$ cat src/rtl/axi4l_arbiter_2to1.sv
// axi4l_arbiter_2to1: two-master to one-slave AXI4-Lite arbiter with independent read/write grant FSMs.
module axi4l_arbiter_2to1 #(
    parameter bit ROUND_ROBIN = 1'b1,
    parameter int ADDR_W      = 32,
    parameter int DATA_W      = 32
) (
    input  logic                clk,
    input  logic                rst,
    input  logic                s0_awvalid_i,
    output logic                s0_awready_o,
    input  logic [ADDR_W-1:0]   s0_awaddr_i,
    input  logic [2:0]          s0_awprot_i,
    input  logic                s0_wvalid_i,
    output logic                s0_wready_o,
    input  logic [DATA_W-1:0]   s0_wdata_i,
    input  logic [DATA_W/8-1:0] s0_wstrb_i,
    output logic                s0_bvalid_o,
    input  logic                s0_bready_i,
    output logic [1:0]          s0_bresp_o,
    input  logic                s0_arvalid_i,
    output logic                s0_arready_o,
    input  logic [ADDR_W-1:0]   s0_araddr_i,
    input  logic [2:0]          s0_arprot_i,
    output logic                s0_rvalid_o,
    input  logic                s0_rready_i,
    output logic [DATA_W-1:0]   s0_rdata_o,
    output logic [1:0]          s0_rresp_o,
    input  logic                s1_awvalid_i,
    output logic                s1_awready_o,
    input  logic [ADDR_W-1:0]   s1_awaddr_i,
    input  logic [2:0]          s1_awprot_i,
    input  logic                s1_wvalid_i,
    output logic                s1_wready_o,
    input  logic [DATA_W-1:0]   s1_wdata_i,
    input  logic [DATA_W/8-1:0] s1_wstrb_i,
    output logic                s1_bvalid_o,
    input  logic                s1_bready_i,
    output logic [1:0]          s1_bresp_o,
    input  logic                s1_arvalid_i,
    output logic                s1_arready_o,
    input  logic [ADDR_W-1:0]   s1_araddr_i,
    input  logic [2:0]          s1_arprot_i,
    output logic                s1_rvalid_o,
    input  logic                s1_rready_i,
    output logic [DATA_W-1:0]   s1_rdata_o,
    output logic [1:0]          s1_rresp_o,
    output logic                m_awvalid_o,
    input  logic                m_awready_i,
    output logic [ADDR_W-1:0]   m_awaddr_o,
    output logic [2:0]          m_awprot_o,
    output logic                m_wvalid_o,
    input  logic                m_wready_i,
    output logic [DATA_W-1:0]   m_wdata_o,
    output logic [DATA_W/8-1:0] m_wstrb_o,
    input  logic                m_bvalid_i,
    output logic                m_bready_o,
    input  logic [1:0]          m_bresp_i,
    output logic                m_arvalid_o,
    input  logic                m_arready_i,
    output logic [ADDR_W-1:0]   m_araddr_o,
    output logic [2:0]          m_arprot_o,
    input  logic                m_rvalid_i,
    output logic                m_rready_o,
    input  logic [DATA_W-1:0]   m_rdata_i,
    input  logic [1:0]          m_rresp_i
);
    typedef enum logic [1:0] {W_IDLE, W_BUSY, W_RESP} w_state_t;
    typedef enum logic [1:0] {R_IDLE, R_ADDR, R_RESP} r_state_t;

    w_state_t wstate_q;
    r_state_t rstate_q;
    logic     wgnt_q, wprio_q, aw_done_q, w_done_q, rgnt_q, rprio_q;
    logic     w_busy, w_resp, r_addr, r_resp;
    logic     aw_rdy, w_rdy, ar_rdy, aw_hs, w_hs, b_hs, ar_hs, r_hs, wpick, rpick;

    assign w_busy = wstate_q == W_BUSY;
    assign w_resp = wstate_q == W_RESP;
    assign r_addr = rstate_q == R_ADDR;
    assign r_resp = rstate_q == R_RESP;

    // On a tie, round robin favours the master that did not win last time.
    assign wpick = (s0_awvalid_i && s1_awvalid_i) ? (ROUND_ROBIN ? !wprio_q : 1'b0) : s1_awvalid_i;
    assign rpick = (s0_arvalid_i && s1_arvalid_i) ? (ROUND_ROBIN ? !rprio_q : 1'b0) : s1_arvalid_i;

    assign m_awvalid_o = w_busy && !aw_done_q && (wgnt_q ? s1_awvalid_i : s0_awvalid_i);
    assign m_awaddr_o  = wgnt_q ? s1_awaddr_i : s0_awaddr_i;
    assign m_awprot_o  = wgnt_q ? s1_awprot_i : s0_awprot_i;
    assign m_wvalid_o  = w_busy && !w_done_q && (wgnt_q ? s1_wvalid_i : s0_wvalid_i);
    assign m_wdata_o   = wgnt_q ? s1_wdata_i : s0_wdata_i;
    assign m_wstrb_o   = wgnt_q ? s1_wstrb_i : s0_wstrb_i;
    assign m_bready_o  = w_resp && (wgnt_q ? s1_bready_i : s0_bready_i);
    assign aw_rdy      = w_busy && !aw_done_q && m_awready_i;
    assign w_rdy       = w_busy && !w_done_q && m_wready_i;
    assign s0_awready_o = aw_rdy && !wgnt_q;
    assign s1_awready_o = aw_rdy && wgnt_q;
    assign s0_wready_o  = w_rdy && !wgnt_q;
    assign s1_wready_o  = w_rdy && wgnt_q;
    assign s0_bvalid_o  = w_resp && !wgnt_q && m_bvalid_i;
    assign s1_bvalid_o  = w_resp && wgnt_q && m_bvalid_i;
    assign s0_bresp_o   = m_bresp_i;
    assign s1_bresp_o   = m_bresp_i;

    assign m_arvalid_o = r_addr && (rgnt_q ? s1_arvalid_i : s0_arvalid_i);
    assign m_araddr_o  = rgnt_q ? s1_araddr_i : s0_araddr_i;
    assign m_arprot_o  = rgnt_q ? s1_arprot_i : s0_arprot_i;
    assign m_rready_o  = r_resp && (rgnt_q ? s1_rready_i : s0_rready_i);
    assign ar_rdy      = r_addr && m_arready_i;
    assign s0_arready_o = ar_rdy && !rgnt_q;
    assign s1_arready_o = ar_rdy && rgnt_q;
    assign s0_rvalid_o  = r_resp && !rgnt_q && m_rvalid_i;
    assign s1_rvalid_o  = r_resp && rgnt_q && m_rvalid_i;
    assign s0_rdata_o   = m_rdata_i;
    assign s1_rdata_o   = m_rdata_i;
    assign s0_rresp_o   = m_rresp_i;
    assign s1_rresp_o   = m_rresp_i;

    assign aw_hs = m_awvalid_o && m_awready_i;
    assign w_hs  = m_wvalid_o && m_wready_i;
    assign b_hs  = m_bvalid_i && m_bready_o;
    assign ar_hs = m_arvalid_o && m_arready_i;
    assign r_hs  = m_rvalid_i && m_rready_o;

    always_ff @(posedge clk or posedge rst) begin
        if (rst) begin
            wstate_q  <= W_IDLE;
            wgnt_q    <= 1'b0;
            wprio_q   <= 1'b0;
            aw_done_q <= 1'b0;
            w_done_q  <= 1'b0;
        end else if (wstate_q == W_IDLE) begin
            if (s0_awvalid_i || s1_awvalid_i) begin
                wgnt_q    <= wpick;
                wstate_q  <= W_BUSY;
                aw_done_q <= 1'b0;
                w_done_q  <= 1'b0;
            end
        end else if (w_busy) begin
            aw_done_q <= aw_done_q || aw_hs;
            w_done_q  <= w_done_q || w_hs;
            if ((aw_done_q || aw_hs) && (w_done_q || w_hs))
                wstate_q <= W_RESP;
        end else if (b_hs || !w_resp) begin
            wprio_q  <= wgnt_q;
            wstate_q <= W_IDLE;
        end
    end

    always_ff @(posedge clk or posedge rst) begin
        if (rst) begin
            rstate_q <= R_IDLE;
            rgnt_q   <= 1'b0;
            rprio_q  <= 1'b0;
        end else if (rstate_q == R_IDLE) begin
            if (s0_arvalid_i || s1_arvalid_i) begin
                rgnt_q   <= rpick;
                rstate_q <= R_ADDR;
            end
        end else if (r_addr) begin
            if (ar_hs)
                rstate_q <= R_RESP;
        end else if (r_hs || !r_resp) begin
            rprio_q  <= rgnt_q;
            rstate_q <= R_IDLE;
        end
    end
endmodule

$ cat config.mk
export PLATFORM = ihp-sg13g2
export DESIGN_NAME = axi4l_arbiter_2to1
export DESIGN_NICKNAME = d
export VERILOG_FILES = /design/src/rtl/axi4l_arbiter_2to1.sv
export SDC_FILE = /design/constraint.sdc
export NUM_CORES = 1
export LEC_CHECK = 0
export ABC_CLOCK_PERIOD_IN_PS = 1000
export BUFFER_PORTS_ARGS = -buffer_cell sg13g2_buf_4
export CORE_MARGIN = 20
export CORE_UTILIZATION = 29
export CTS_BUF_LIST = sg13g2_buf_8
export DETAILED_ROUTE_END_ITERATION = 10
export PLACE_DENSITY = 0.88
export SLEW_MARGIN = 15
export SYNTH_ARGS = -nofsm -noshare
export SYNTH_HDL_FRONTEND = slang
export SYNTH_SLANG_ARGS = --single-unit
$ cat constraint.sdc
create_clock -name clk -period 1 [get_ports clk]
set_input_delay 0.1 -clock clk [delete_from_list [all_inputs] [get_ports clk]]
set_output_delay 0.1 -clock clk [all_outputs]
set_load 0.01 [all_outputs]
; After elaboration in Yosys (flattened, before gate mapping)
; Index checks and enable logic that the tools add are counted.
[word_totals]
ff_bits = 10
latchBits = 0
ram_bits = 0
mem_bits_ro = 0
elab_cells = 106
memories = 0
[classes]
n_addsub = 0
mul = 0
n_div = 0
order_cmp = 0
eq_ne = 8
n_shift = 0
mux = 28
n_bitwise = 4
n_reduce_logical = 58
[ops]
columns = operator, n
row1 = two-way mux 32 bit, 3
row2 = logical AND 1 bit, 32
row3 = two-way mux 2 bit, 10
row4 = two-way mux 1 bit, 12
row5 = AND reduction 3 bit, 4
row6 = logical NOT 1 bit, 8
row7 = logical OR 1 bit, 6
row8 = two-way mux 3 bit, 2
row9 = "!= test 3 x 1 -> 1 bit, second input constant", 2
row10 = AND reduction 2 bit, 3
row11 = nonzero test 3 bit, 2
row12 = "equality test 2 x 1 -> 1 bit, second input constant", 2
row13 = "equality test 2 bit, second input constant", 2
row14 = logical NOT 2 bit, 2
row15 = two-way mux 4 bit, 1
row16 = "!= test 2 x 1 -> 1 bit, second input constant", 2
row17 = NOT 1 bit, 4
row18 = nonzero test 2 bit, 1

; Depth between registers and ports, before layout
; Gate-level depths: netlist of the first run.
[logic_depth]
word_depth = 9
depth_mapped = 5

; Worst setup path after synthesis of the first run
; Ideal clock, no wire load.
[synth_path]
path_kind = flip-flop to flip-flop
start = register wgnt_q
end = register wstate_q[1]
t_arrival_ps = 723
required_ps = 883
path_slack_ps = 161
stages_incl_launch_ff = 6
path_buffers = 1
cell_sequence = dfrbpq_1 > buf_8 > mux2_2 > nand4_1 > a22oi_1 > a21o_1
[synth_via]
elab_chain_cells = 7
word_cells_on_any_way = 16
cone_classes = 1 x eq/ne / 3 x mux / 12 x reduce/logical
[synth_lines]
columns = element, line
row1 = start: declaration, 72  ; logic wgnt_q, wprio_q, aw_done_q, w_done_q, rgnt_q, rprio_q;
row2 = start signal: assignment, 132  ; wgnt_q <= wpick;
row3 = two-way mux 1 bit (on tied branches), "85, 88"
row4 = logical AND 1 bit (on tied branches), "85, 88"
row5 = logical AND 1 bit (on tied branches), "117, 118"
row6 = logical OR 1 bit, 140  ; if ((aw_done_q || aw_hs) && (w_done_q || w_hs))
row7 = logical AND 1 bit, 140
row8 = != test 3 x 1 -> 1 bit (no line), -
row9 = AND reduction 3 bit (no line) *, -
row10 = end signal: assignment, 133  ; wstate_q <= W_BUSY;
row11 = end signal: assignment, 141  ; wstate_q <= W_RESP;
row12 = end signal: assignment, 144  ; wstate_q <= W_IDLE;
row13 = end: declaration, 70  ; w_state_t wstate_q;
; Every way passes the cells marked *; elsewhere a longest branch is shown, timed or not.
; A chain may end at the register's enable or synchronous reset.

; Worst setup path in the final report of the first run
[layout_path]
start = register wstate_q[1]
end = output s1_awready_o
[layout_via]
elab_chain_cells = 4
[layout_lines]
columns = element, line
row1 = start signal: assignment, 125  ; wstate_q <= W_IDLE;
row2 = start signal: assignment, 133
row3 = start signal: assignment, 141
row4 = equality test 2 x 1 -> 1 bit, 76  ; assign w_busy = wstate_q == W_BUSY;
row5 = logical AND 1 bit (2 in series), 92  ; assign aw_rdy = w_busy && !aw_done_q && m_awready_i;
row6 = logical AND 1 bit, 95  ; assign s1_awready_o = aw_rdy && wgnt_q;
row7 = end: declaration, 29  ; output logic s1_awready_o,
; No other way between the ends.

==> implementation parameters, run 1 <==
Parameter                              Value

Status
  Outcome ... completed

Drt
  Vias per inst ... 4.993
  Top layer used by detailed routing ... Metal5
  Iteration-0 DRC Markers ... about 110
  Number of detailed-route iterations in the first pass ... 4
  Post-detailed-route wirelength per cell ... 38.45 µm
  Routed via count ... 2826
  Wire length on Metal2 ... 10.47 mm
  WL Metal3 ... 10.93 mm
  Metal4 Routed Length ... 305 µm
  Wire length after detailed routing ... 21.76 mm
  Post-route DRC ... 0
  Count of nets left with antenna violations after detail routing ... 0

Final layout
  Fraction of final layout cells with drive strength greater than 1 ... about 66%
  Final cell count without fillers ... 566
  Layout filler cell count ... between 500 and 600
  Total Nets Final ... roughly 830
  Final antenna diode count ... 0
  Final Util ... 69.34%
  Post-synthesis to final-layout area growth ... 129.7%

Die
  Die Y-Extent ... 153.9 µm
  Tap Count ... 0
  Die extent in x ... 153.9 µm
  Number of I/O pins ... 458
  Number of placement rows ... 29
  Starting density of the core ... 30.19%
  Area enclosed by the die boundary ... 0.02370 mm²
  Core outline area ... about 0.012 mm²

Logic synthesis
  Number of distinct library cells after synthesis ... 22
  Area share of the leading cell type in the synthesized netlist ... between 50% and 60%
  Mean instance size in the synthesized netlist ... 13.69 µm²
  Cell Area, Synth ... 0.003765 mm²
  Post-synth top area cell ... sg13g2_mux2_1
  Fraction of the yosys area taken by sequential cells ... 13.01%
  Number of storage elements in the synthesis netlist ... 10
  Cell types with the largest area share after synthesis ... sg13g2_mux2_1, sg13g2_buf_1, sg13g2_dfrbpq_1, sg13g2_buf_2, sg13g2_nor2_1
  Gate count after technology mapping ... 275
  Mapped Nets ... 540
  Number of warnings issued by yosys ... 1
  Top flip-flop cell by instance count after synthesis ... sg13g2_dfrbpq_1

Worst setup path
  List of cells traversed by the critical path ... nor2b_2, and2_1, nand2_1, nor2_1, buf_4
  Register-to-register setup slack ... roughly 0.040 ns
  Kind of launch point of the worst setup path ... flip-flop
  Data arrival time of the critical path ... 0.88 ns
  Critical path's largest stage delay ... between 0.2 and 0.25 ns
  Buffers and inverters on the worst path ... 1
  Setup Crit Path Kind ... reg -> out
  Element type at the critical path end ... primary output
  Maximum fanout count along the critical path ... 6
  Standard cell with the maximum stage delay on the critical path ... sg13g2_dfrbpq_1
  Category of cells accounting for the largest share of critical-path delay ... simple AND/OR/NAND/NOR gates
  Required time of the worst setup path ... 0.90 ns

Timing
  Number of max-fanout violations in the final report ... 0
  Final number of setup-violating endpoints ... 0
  Count of pins over their slew limit ... 0
  Post-layout min period ... 0.9809 ns
  Final number of hold-violating endpoints ... 0
  RSZ-0062 raised after global routing ... true
  Final setup TNS ... 0 ns
  Final clock period utilization by the worst path ... 98.09%
  Highest attainable clock frequency ... 1019 MHz
  Max-slew headroom at the worst pin ... 93.50%
  Worst Clk Skew ... 0.001444 ns
  Worst Tran Pin Value ... 0.1631 ns

Power
  IR Drop Worst-Case VDD ... 16270 µV
  Switching share of total power ... about 32%
  Switching power ... 2258 µW
  Portion of total power attributed to combinational logic ... 82.3%
  Clock power share ... 4.5%
  Cell-internal power ... 4731 µW
  Share of power burned in registers ... 13.2%
  Static Leakage ... 0.3596 µW
  Pwr dens ... ~810 mW/mm²

GRT
  Antenna violations before repair ... 0
  Global-route wire length before repair ... 29.74 mm
  Total gr overflow ... 0
  Vias in the first global route ... 3189
  Overall routing resource usage ... 11.99%
  Largest net degree at the start of global routing ... 9

Placement
  Placed cells ... between 500 and 600
  Final weighted congestion in routability-driven placement ... a little over 0.7
  Half-perimeter wire length after detailed placement ... around 21 mm
  PortBufs ... 349

Clock tree
  Clock sink count ... 10
  CTS HTree Levels ... 1
  Maximum clock insertion buffer count ... 2
  CTS Root Buffer Type ... sg13g2_buf_8
  CTS tree ... done
  TritonCTS Buffers ... 3
  CTS clock-pin slew for the worst setup and hold paths ... 0.02 ns
  Clock latency of the later-clocked register in the worst-skew pair ... 0.12 ns

Hold path
  Hold WC Path Type ... in -> reg

Flow run
  Number of max-cap violations ... 0
## flip-flops by register name, indices dropped and copies added (netlist names)
register,count
rstate_q,2
aw_done_q,1
wprio_q,1
wgnt_q,1
rgnt_q,1
w_done_q,1
wstate_q,2
rprio_q,1
## worst paths after layout
| path | from | end | depth (start not counted) |
|---|---|---|---|
| min in group asynchronous | rst | wstate_q[0]$_DFFE_PP0P_ | 2 |
| setup / recovery | wstate_q[1]$_DFFE_PP0P_ | s1_awready_o | 5 |
| setup reg to reg | wstate_q[1]$_DFFE_PP0P_ | wstate_q[1]$_DFFE_PP0P_ | 5 |
| hold / removal | s0_arvalid_i | rgnt_q$_DFFE_PP0P_ | 2 |
| max in group asynchronous | rst | w_done_q$_DFFE_PP0P_ | 3 |
| hold reg to reg | rprio_q$_DFFE_PP0P_ | rprio_q$_DFFE_PP0P_ | 1 |
## layer usage
layer / vias up / GRT usage, %
Metal4: 7 / 0.3872
Metal5: - / 0.07465
Metal1: 1470 / -
Metal2: 1290 / 26.60
Metal3: 59 / 21.44
## metrics by stage
| step | hold slack (ns) | worst slack, ns | area, µm² | total power [µW] |
|---|---|---|---|---|
| floorplan | 0.1720 | 0.1608 | 3765 | 3682 |
| global placement | 0.2001 | 0.08087 | 8441 | 6347 |
| detailed placement | 0.2001 | 0.03980 | 8441 | 6451 |
| CTS | 0.1262 | -0.003824 | 8593 | 6943 |
| global route | 0.1331 | -0.01285 | 8647 | 7365 |
| finish | 0.1307 | 0.01908 | 8647 | 6989 |
## power by group through the flow
stage | logic (µW) | clock network, µW | registers, µW
floorplan | 2810 | 0 | 869
global placement | 5440 | 0 | 909
detailed placement | 5530 | 0 | 917
CTS | 5700 | 319 | 919
global route | 6090 | 330 | 946
finish | 5750 | 313 | 923
## worst register-to-register path: stages (launching register included)
cell	delay, ns
sg13g2_dfrbpq_1	0.23
sg13g2_nor2b_2	0.13
sg13g2_buf_1	0.11
sg13g2_nand3_1	0.12
sg13g2_a22oi_1	0.14
sg13g2_a21o_1	0.13
## logic make-up (layout without fill, tap and decap cells)
logic type	Yosys count	after routing	synth area share (%)
mux	113	113	54.51
buf+inv	92	383	18.31
simple gates	48	48	11.08
compound gates	12	12	3.082
flops	10	10	13.01
## cells in the final DEF, fill, tap and decap left out, drive strengths merged, types with 2 or more instances in the layout
cell type	instances
buf	377
mux2	113
nor2	11
dfrbpq	10
nand2	8
a21oi	7
nor2b	7
inv	6
and2	6
nor3	5
nand3	3
nand2b	3
and3	3
o21ai	2
a22oi	2
## synth_stat cells, types with 5 or more instances
cell               n
sg13g2_nand2_1     8
sg13g2_and2_1      6
sg13g2_a21oi_1     7
sg13g2_inv_1       6
sg13g2_buf_2       9
sg13g2_nor2b_1     6
sg13g2_buf_1      76
sg13g2_dfrbpq_1   10
sg13g2_mux2_1    112
sg13g2_nor2_1     11
sg13g2_nor3_1      5
## layout make-up
type	instances	area, µm²	share of cell area, %
Inverter	6	32.66	0.3777
Timing Repair Buffer	374	5458	63.11
Multi-Input combinational cell	173	2593	29.98
Sequential cell	10	493.5	5.707
Clock buffer	3	70.76	0.8183
## timing repair
| action | CTS | global route |
|---|---|---|
| cloned | 0 | 0 |
| resized for setup | 15 | 6 |
| pin swaps | 1 | 2 |
| setup buffers | 1 | 2 |
| hold buffers | 0 | 0 |
| setup endpoints to repair | 67 | 52 |
No activity file was read; power rests on OpenSTA's default activity.
==> run 2: changes to the inputs <==
--- a/config.mk
+++ b/config.mk
@@ -11,6 +11,7 @@
 export CORE_UTILIZATION = 29
 export CTS_BUF_LIST = sg13g2_buf_8
 export DETAILED_ROUTE_END_ITERATION = 10
+export MAX_ROUTING_LAYER = Metal4
 export PLACE_DENSITY = 0.88
 export SLEW_MARGIN = 15
 export SYNTH_ARGS = -nofsm -noshare
==> run 2 against run 1 <==
  * Flip-flop and latch count unchanged
  * Register-to-register slack about the same
  * Utilization increased by 0.073 points
  * Final area increased by 0.10%
  * Largest power group unchanged
  * Highest routed layer is now Metal4
==> implementation parameters, run 2 (synthesis gave the netlist of run 1 again) <==
Parameter                              Value

Drt
  Vias per inst ... 4.938
  Wire length after detailed routing ... 21.83 mm
  Number of detailed-route iterations in the first pass ... 4
  Post-route DRC ... 0
  Count of nets left with antenna violations after detail routing ... 0
  Iteration-0 DRC Markers ... 116
  Routed via count ... 2795
  Post-detailed-route wirelength per cell ... slightly below 40 µm

Final layout
  Final Util ... between 60% and 70%
  Registers with the highest flip-flop counts ... rstate_q (2), wstate_q (2)
  Final Cell Area ... 0.008657 mm²
  Post-synthesis to final-layout area growth ... 129.9%
  Fraction of final layout cells with drive strength greater than 1 ... 66.61%
  Final antenna diode count ... 0
  Final cell count without fillers ... 566
  Total Nets Final ... between 800 and 900
  Most common cell after layout, fill and taps aside ... sg13g2_buf_4
  Highest-count cells in the layout ignoring fill and taps ... sg13g2_buf_4, sg13g2_mux2_1, sg13g2_buf_8

Power
  Pwr dens ... between 800 and 900 mW/mm²
  IR Drop Worst-Case VDD ... 16090 µV
  Portion of total power attributed to combinational logic ... approximately 82%
  Static Leakage ... roughly 0.36 µW
  Clock power share ... 4.5%
  Cell-internal power ... 4737 µW
  Switching power ... approximately 2300 µW
  Switching share of total power ... 32.47%
  Share of power burned in registers ... 13.2%
  Final Power ... about 7000 µW

Timing
  RSZ-0062 raised after global routing ... true
  Max-slew headroom at the worst pin ... 93.46%
  Worst Tran Pin Value ... 0.1640 ns
  Count of pins over their slew limit ... 0
  Final clock period utilization by the worst path ... 99.36%
  Post-layout min period ... 0.9936 ns
  Highest attainable clock frequency ... between 1000 and 1500 MHz
  Number of max-fanout violations in the final report ... 0
  Final number of setup-violating endpoints ... 0
  Final number of hold-violating endpoints ... 0
  Worst Clk Skew ... 0.001574 ns
  Worst hold margin ... 0.1297 ns

Clock tree
  Number of buffers added to fix hold violations after cts ... 0
  CTS Root Buffer Type ... sg13g2_buf_8
  Clock latency of the later-clocked register in the worst-skew pair ... 0.12 ns
  CTS HTree Levels ... 1
  CTS tree ... done
  Clock sink count ... 10
  TritonCTS Buffers ... 3
  Maximum clock insertion buffer count ... 2
  CTS clock-pin slew for the worst setup and hold paths ... 0.02 ns

Die
  Core outline area ... 0.01247 mm²
  Die Y-Extent ... around 150 µm
  Number of I/O pins ... 458
  Area enclosed by the die boundary ... about 0.024 mm²
  Starting density of the core ... 30.19%
  Die extent in x ... 153.9 µm
  Tap Count ... 0
  Number of placement rows ... 29

Worst setup path
  Crit path launch ... wstate_q[0]$_DFFE_PP0P_
  Endpoint of the most critical setup path ... s1_awready_o
  Register-to-register setup slack ... 0.03 ns
  Data arrival time of the critical path ... 0.89 ns
  Setup Crit Path Kind ... reg -> out
  Maximum fanout count along the critical path ... 4
  Kind of launch point of the worst setup path ... flip-flop
  End of the worst register-to-register path ... wstate_q[1]$_DFFE_PP0P_
  Reg2Reg Depth ... 5
  Launch instance of the worst register-to-register path ... wstate_q[0]$_DFFE_PP0P_
  Required time of the worst setup path ... 0.90 ns
  Element type at the critical path end ... primary output

Placement
  Cell area after placement ... 0.008441 mm²
  PortBufs ... between 300 and 400
  Placed cells ... 560
  Half-perimeter wire length after detailed placement ... roughly 21 mm
  Final weighted congestion in routability-driven placement ... around 0.9

GRT
  Largest net degree at the start of global routing ... 9
  Overall routing resource usage ... 16.67%
  Antenna violations before repair ... 0
  Total gr overflow ... 0
  Vias in the first global route ... between 3000 and 4000
  Global-route wire length before repair ... 29.82 mm

Flow run
  Number of max-cap violations ... 0

Status
  Outcome ... completed

Hold path
  Source of the worst hold timing path ... s0_arvalid_i
  Hold WC Path Type ... in -> reg
==> run 2: worst min path at each step <==
stage	to	slack (ns)	cells after the start
after floorplan	rgnt_q$_DFFE_PP0P_	0.17	1
after global placement	s0_rdata_o[19]	0.20	0
after detailed placement	s0_rdata_o[19]	0.20	0
after CTS	rgnt_q$_DFFE_PP0P_	0.13	2
after global routing	rgnt_q$_DFFE_PP0P_	0.13	2
final	rgnt_q$_DFFE_PP0P_	0.13	2
==> run 2: worst max-delay path, stage by stage, from the launching register on <==
cell,delay (ns)
sg13g2_dfrbpq_2,0.19
sg13g2_nor2b_2,0.17
sg13g2_and2_1,0.13
sg13g2_nand2_1,0.07
sg13g2_nor2_1,0.08
sg13g2_buf_4,0.12
==> run 2: layout make-up <==
type	count	area, µm²
repair buffers	374	5458
multi-input cells	173	2600
inverters	6	32.66
clock buffers	3	70.76
flip-flops and latches	10	495.3
fillers	548	3814
==> run 2: power groups by stage <==
| stage | Combinational, µW | Clock (µW) | Sequential, µW |
|---|---|---|---|
| floorplan | 2810 | 0 | 869 |
| global placement | 5440 | 0 | 909 |
| detailed placement | 5530 | 0 | 917 |
| CTS | 5700 | 319 | 919 |
| global route | 6090 | 330 | 951 |
| finish | 5770 | 314 | 929 |
==> run 2: metal layers <==
| layer | part of all wire [%] | track usage (%) | wire (µm) | vias up |
|---|---|---|---|---|
| Metal1 | - | - | - | 1469 |
| Metal2 | 49 | 26.74 | 10610 | 1273 |
| Metal3 | 50 | 21.50 | 10980 | 53 |
| Metal4 | 1.1 | 0.2517 | 240 | 0 |
| Metal5 | 0 | - | 0 | - |
==> run 2: repair_timing <==
action                     CTS  global route
resized for setup           15             8
pin swaps                    1             2
setup buffers                1             2
setup endpoints to repair   67            52
==> run 2: stage by stage <==
step / TNS [ns] / worst slack, ns
global route: -0.03959 / -0.01403
CTS: -0.01837 / -0.003824
floorplan: 0 / 0.1608
finish: 0 / 0.006419
global placement: 0 / 0.08087
detailed placement: 0 / 0.03980
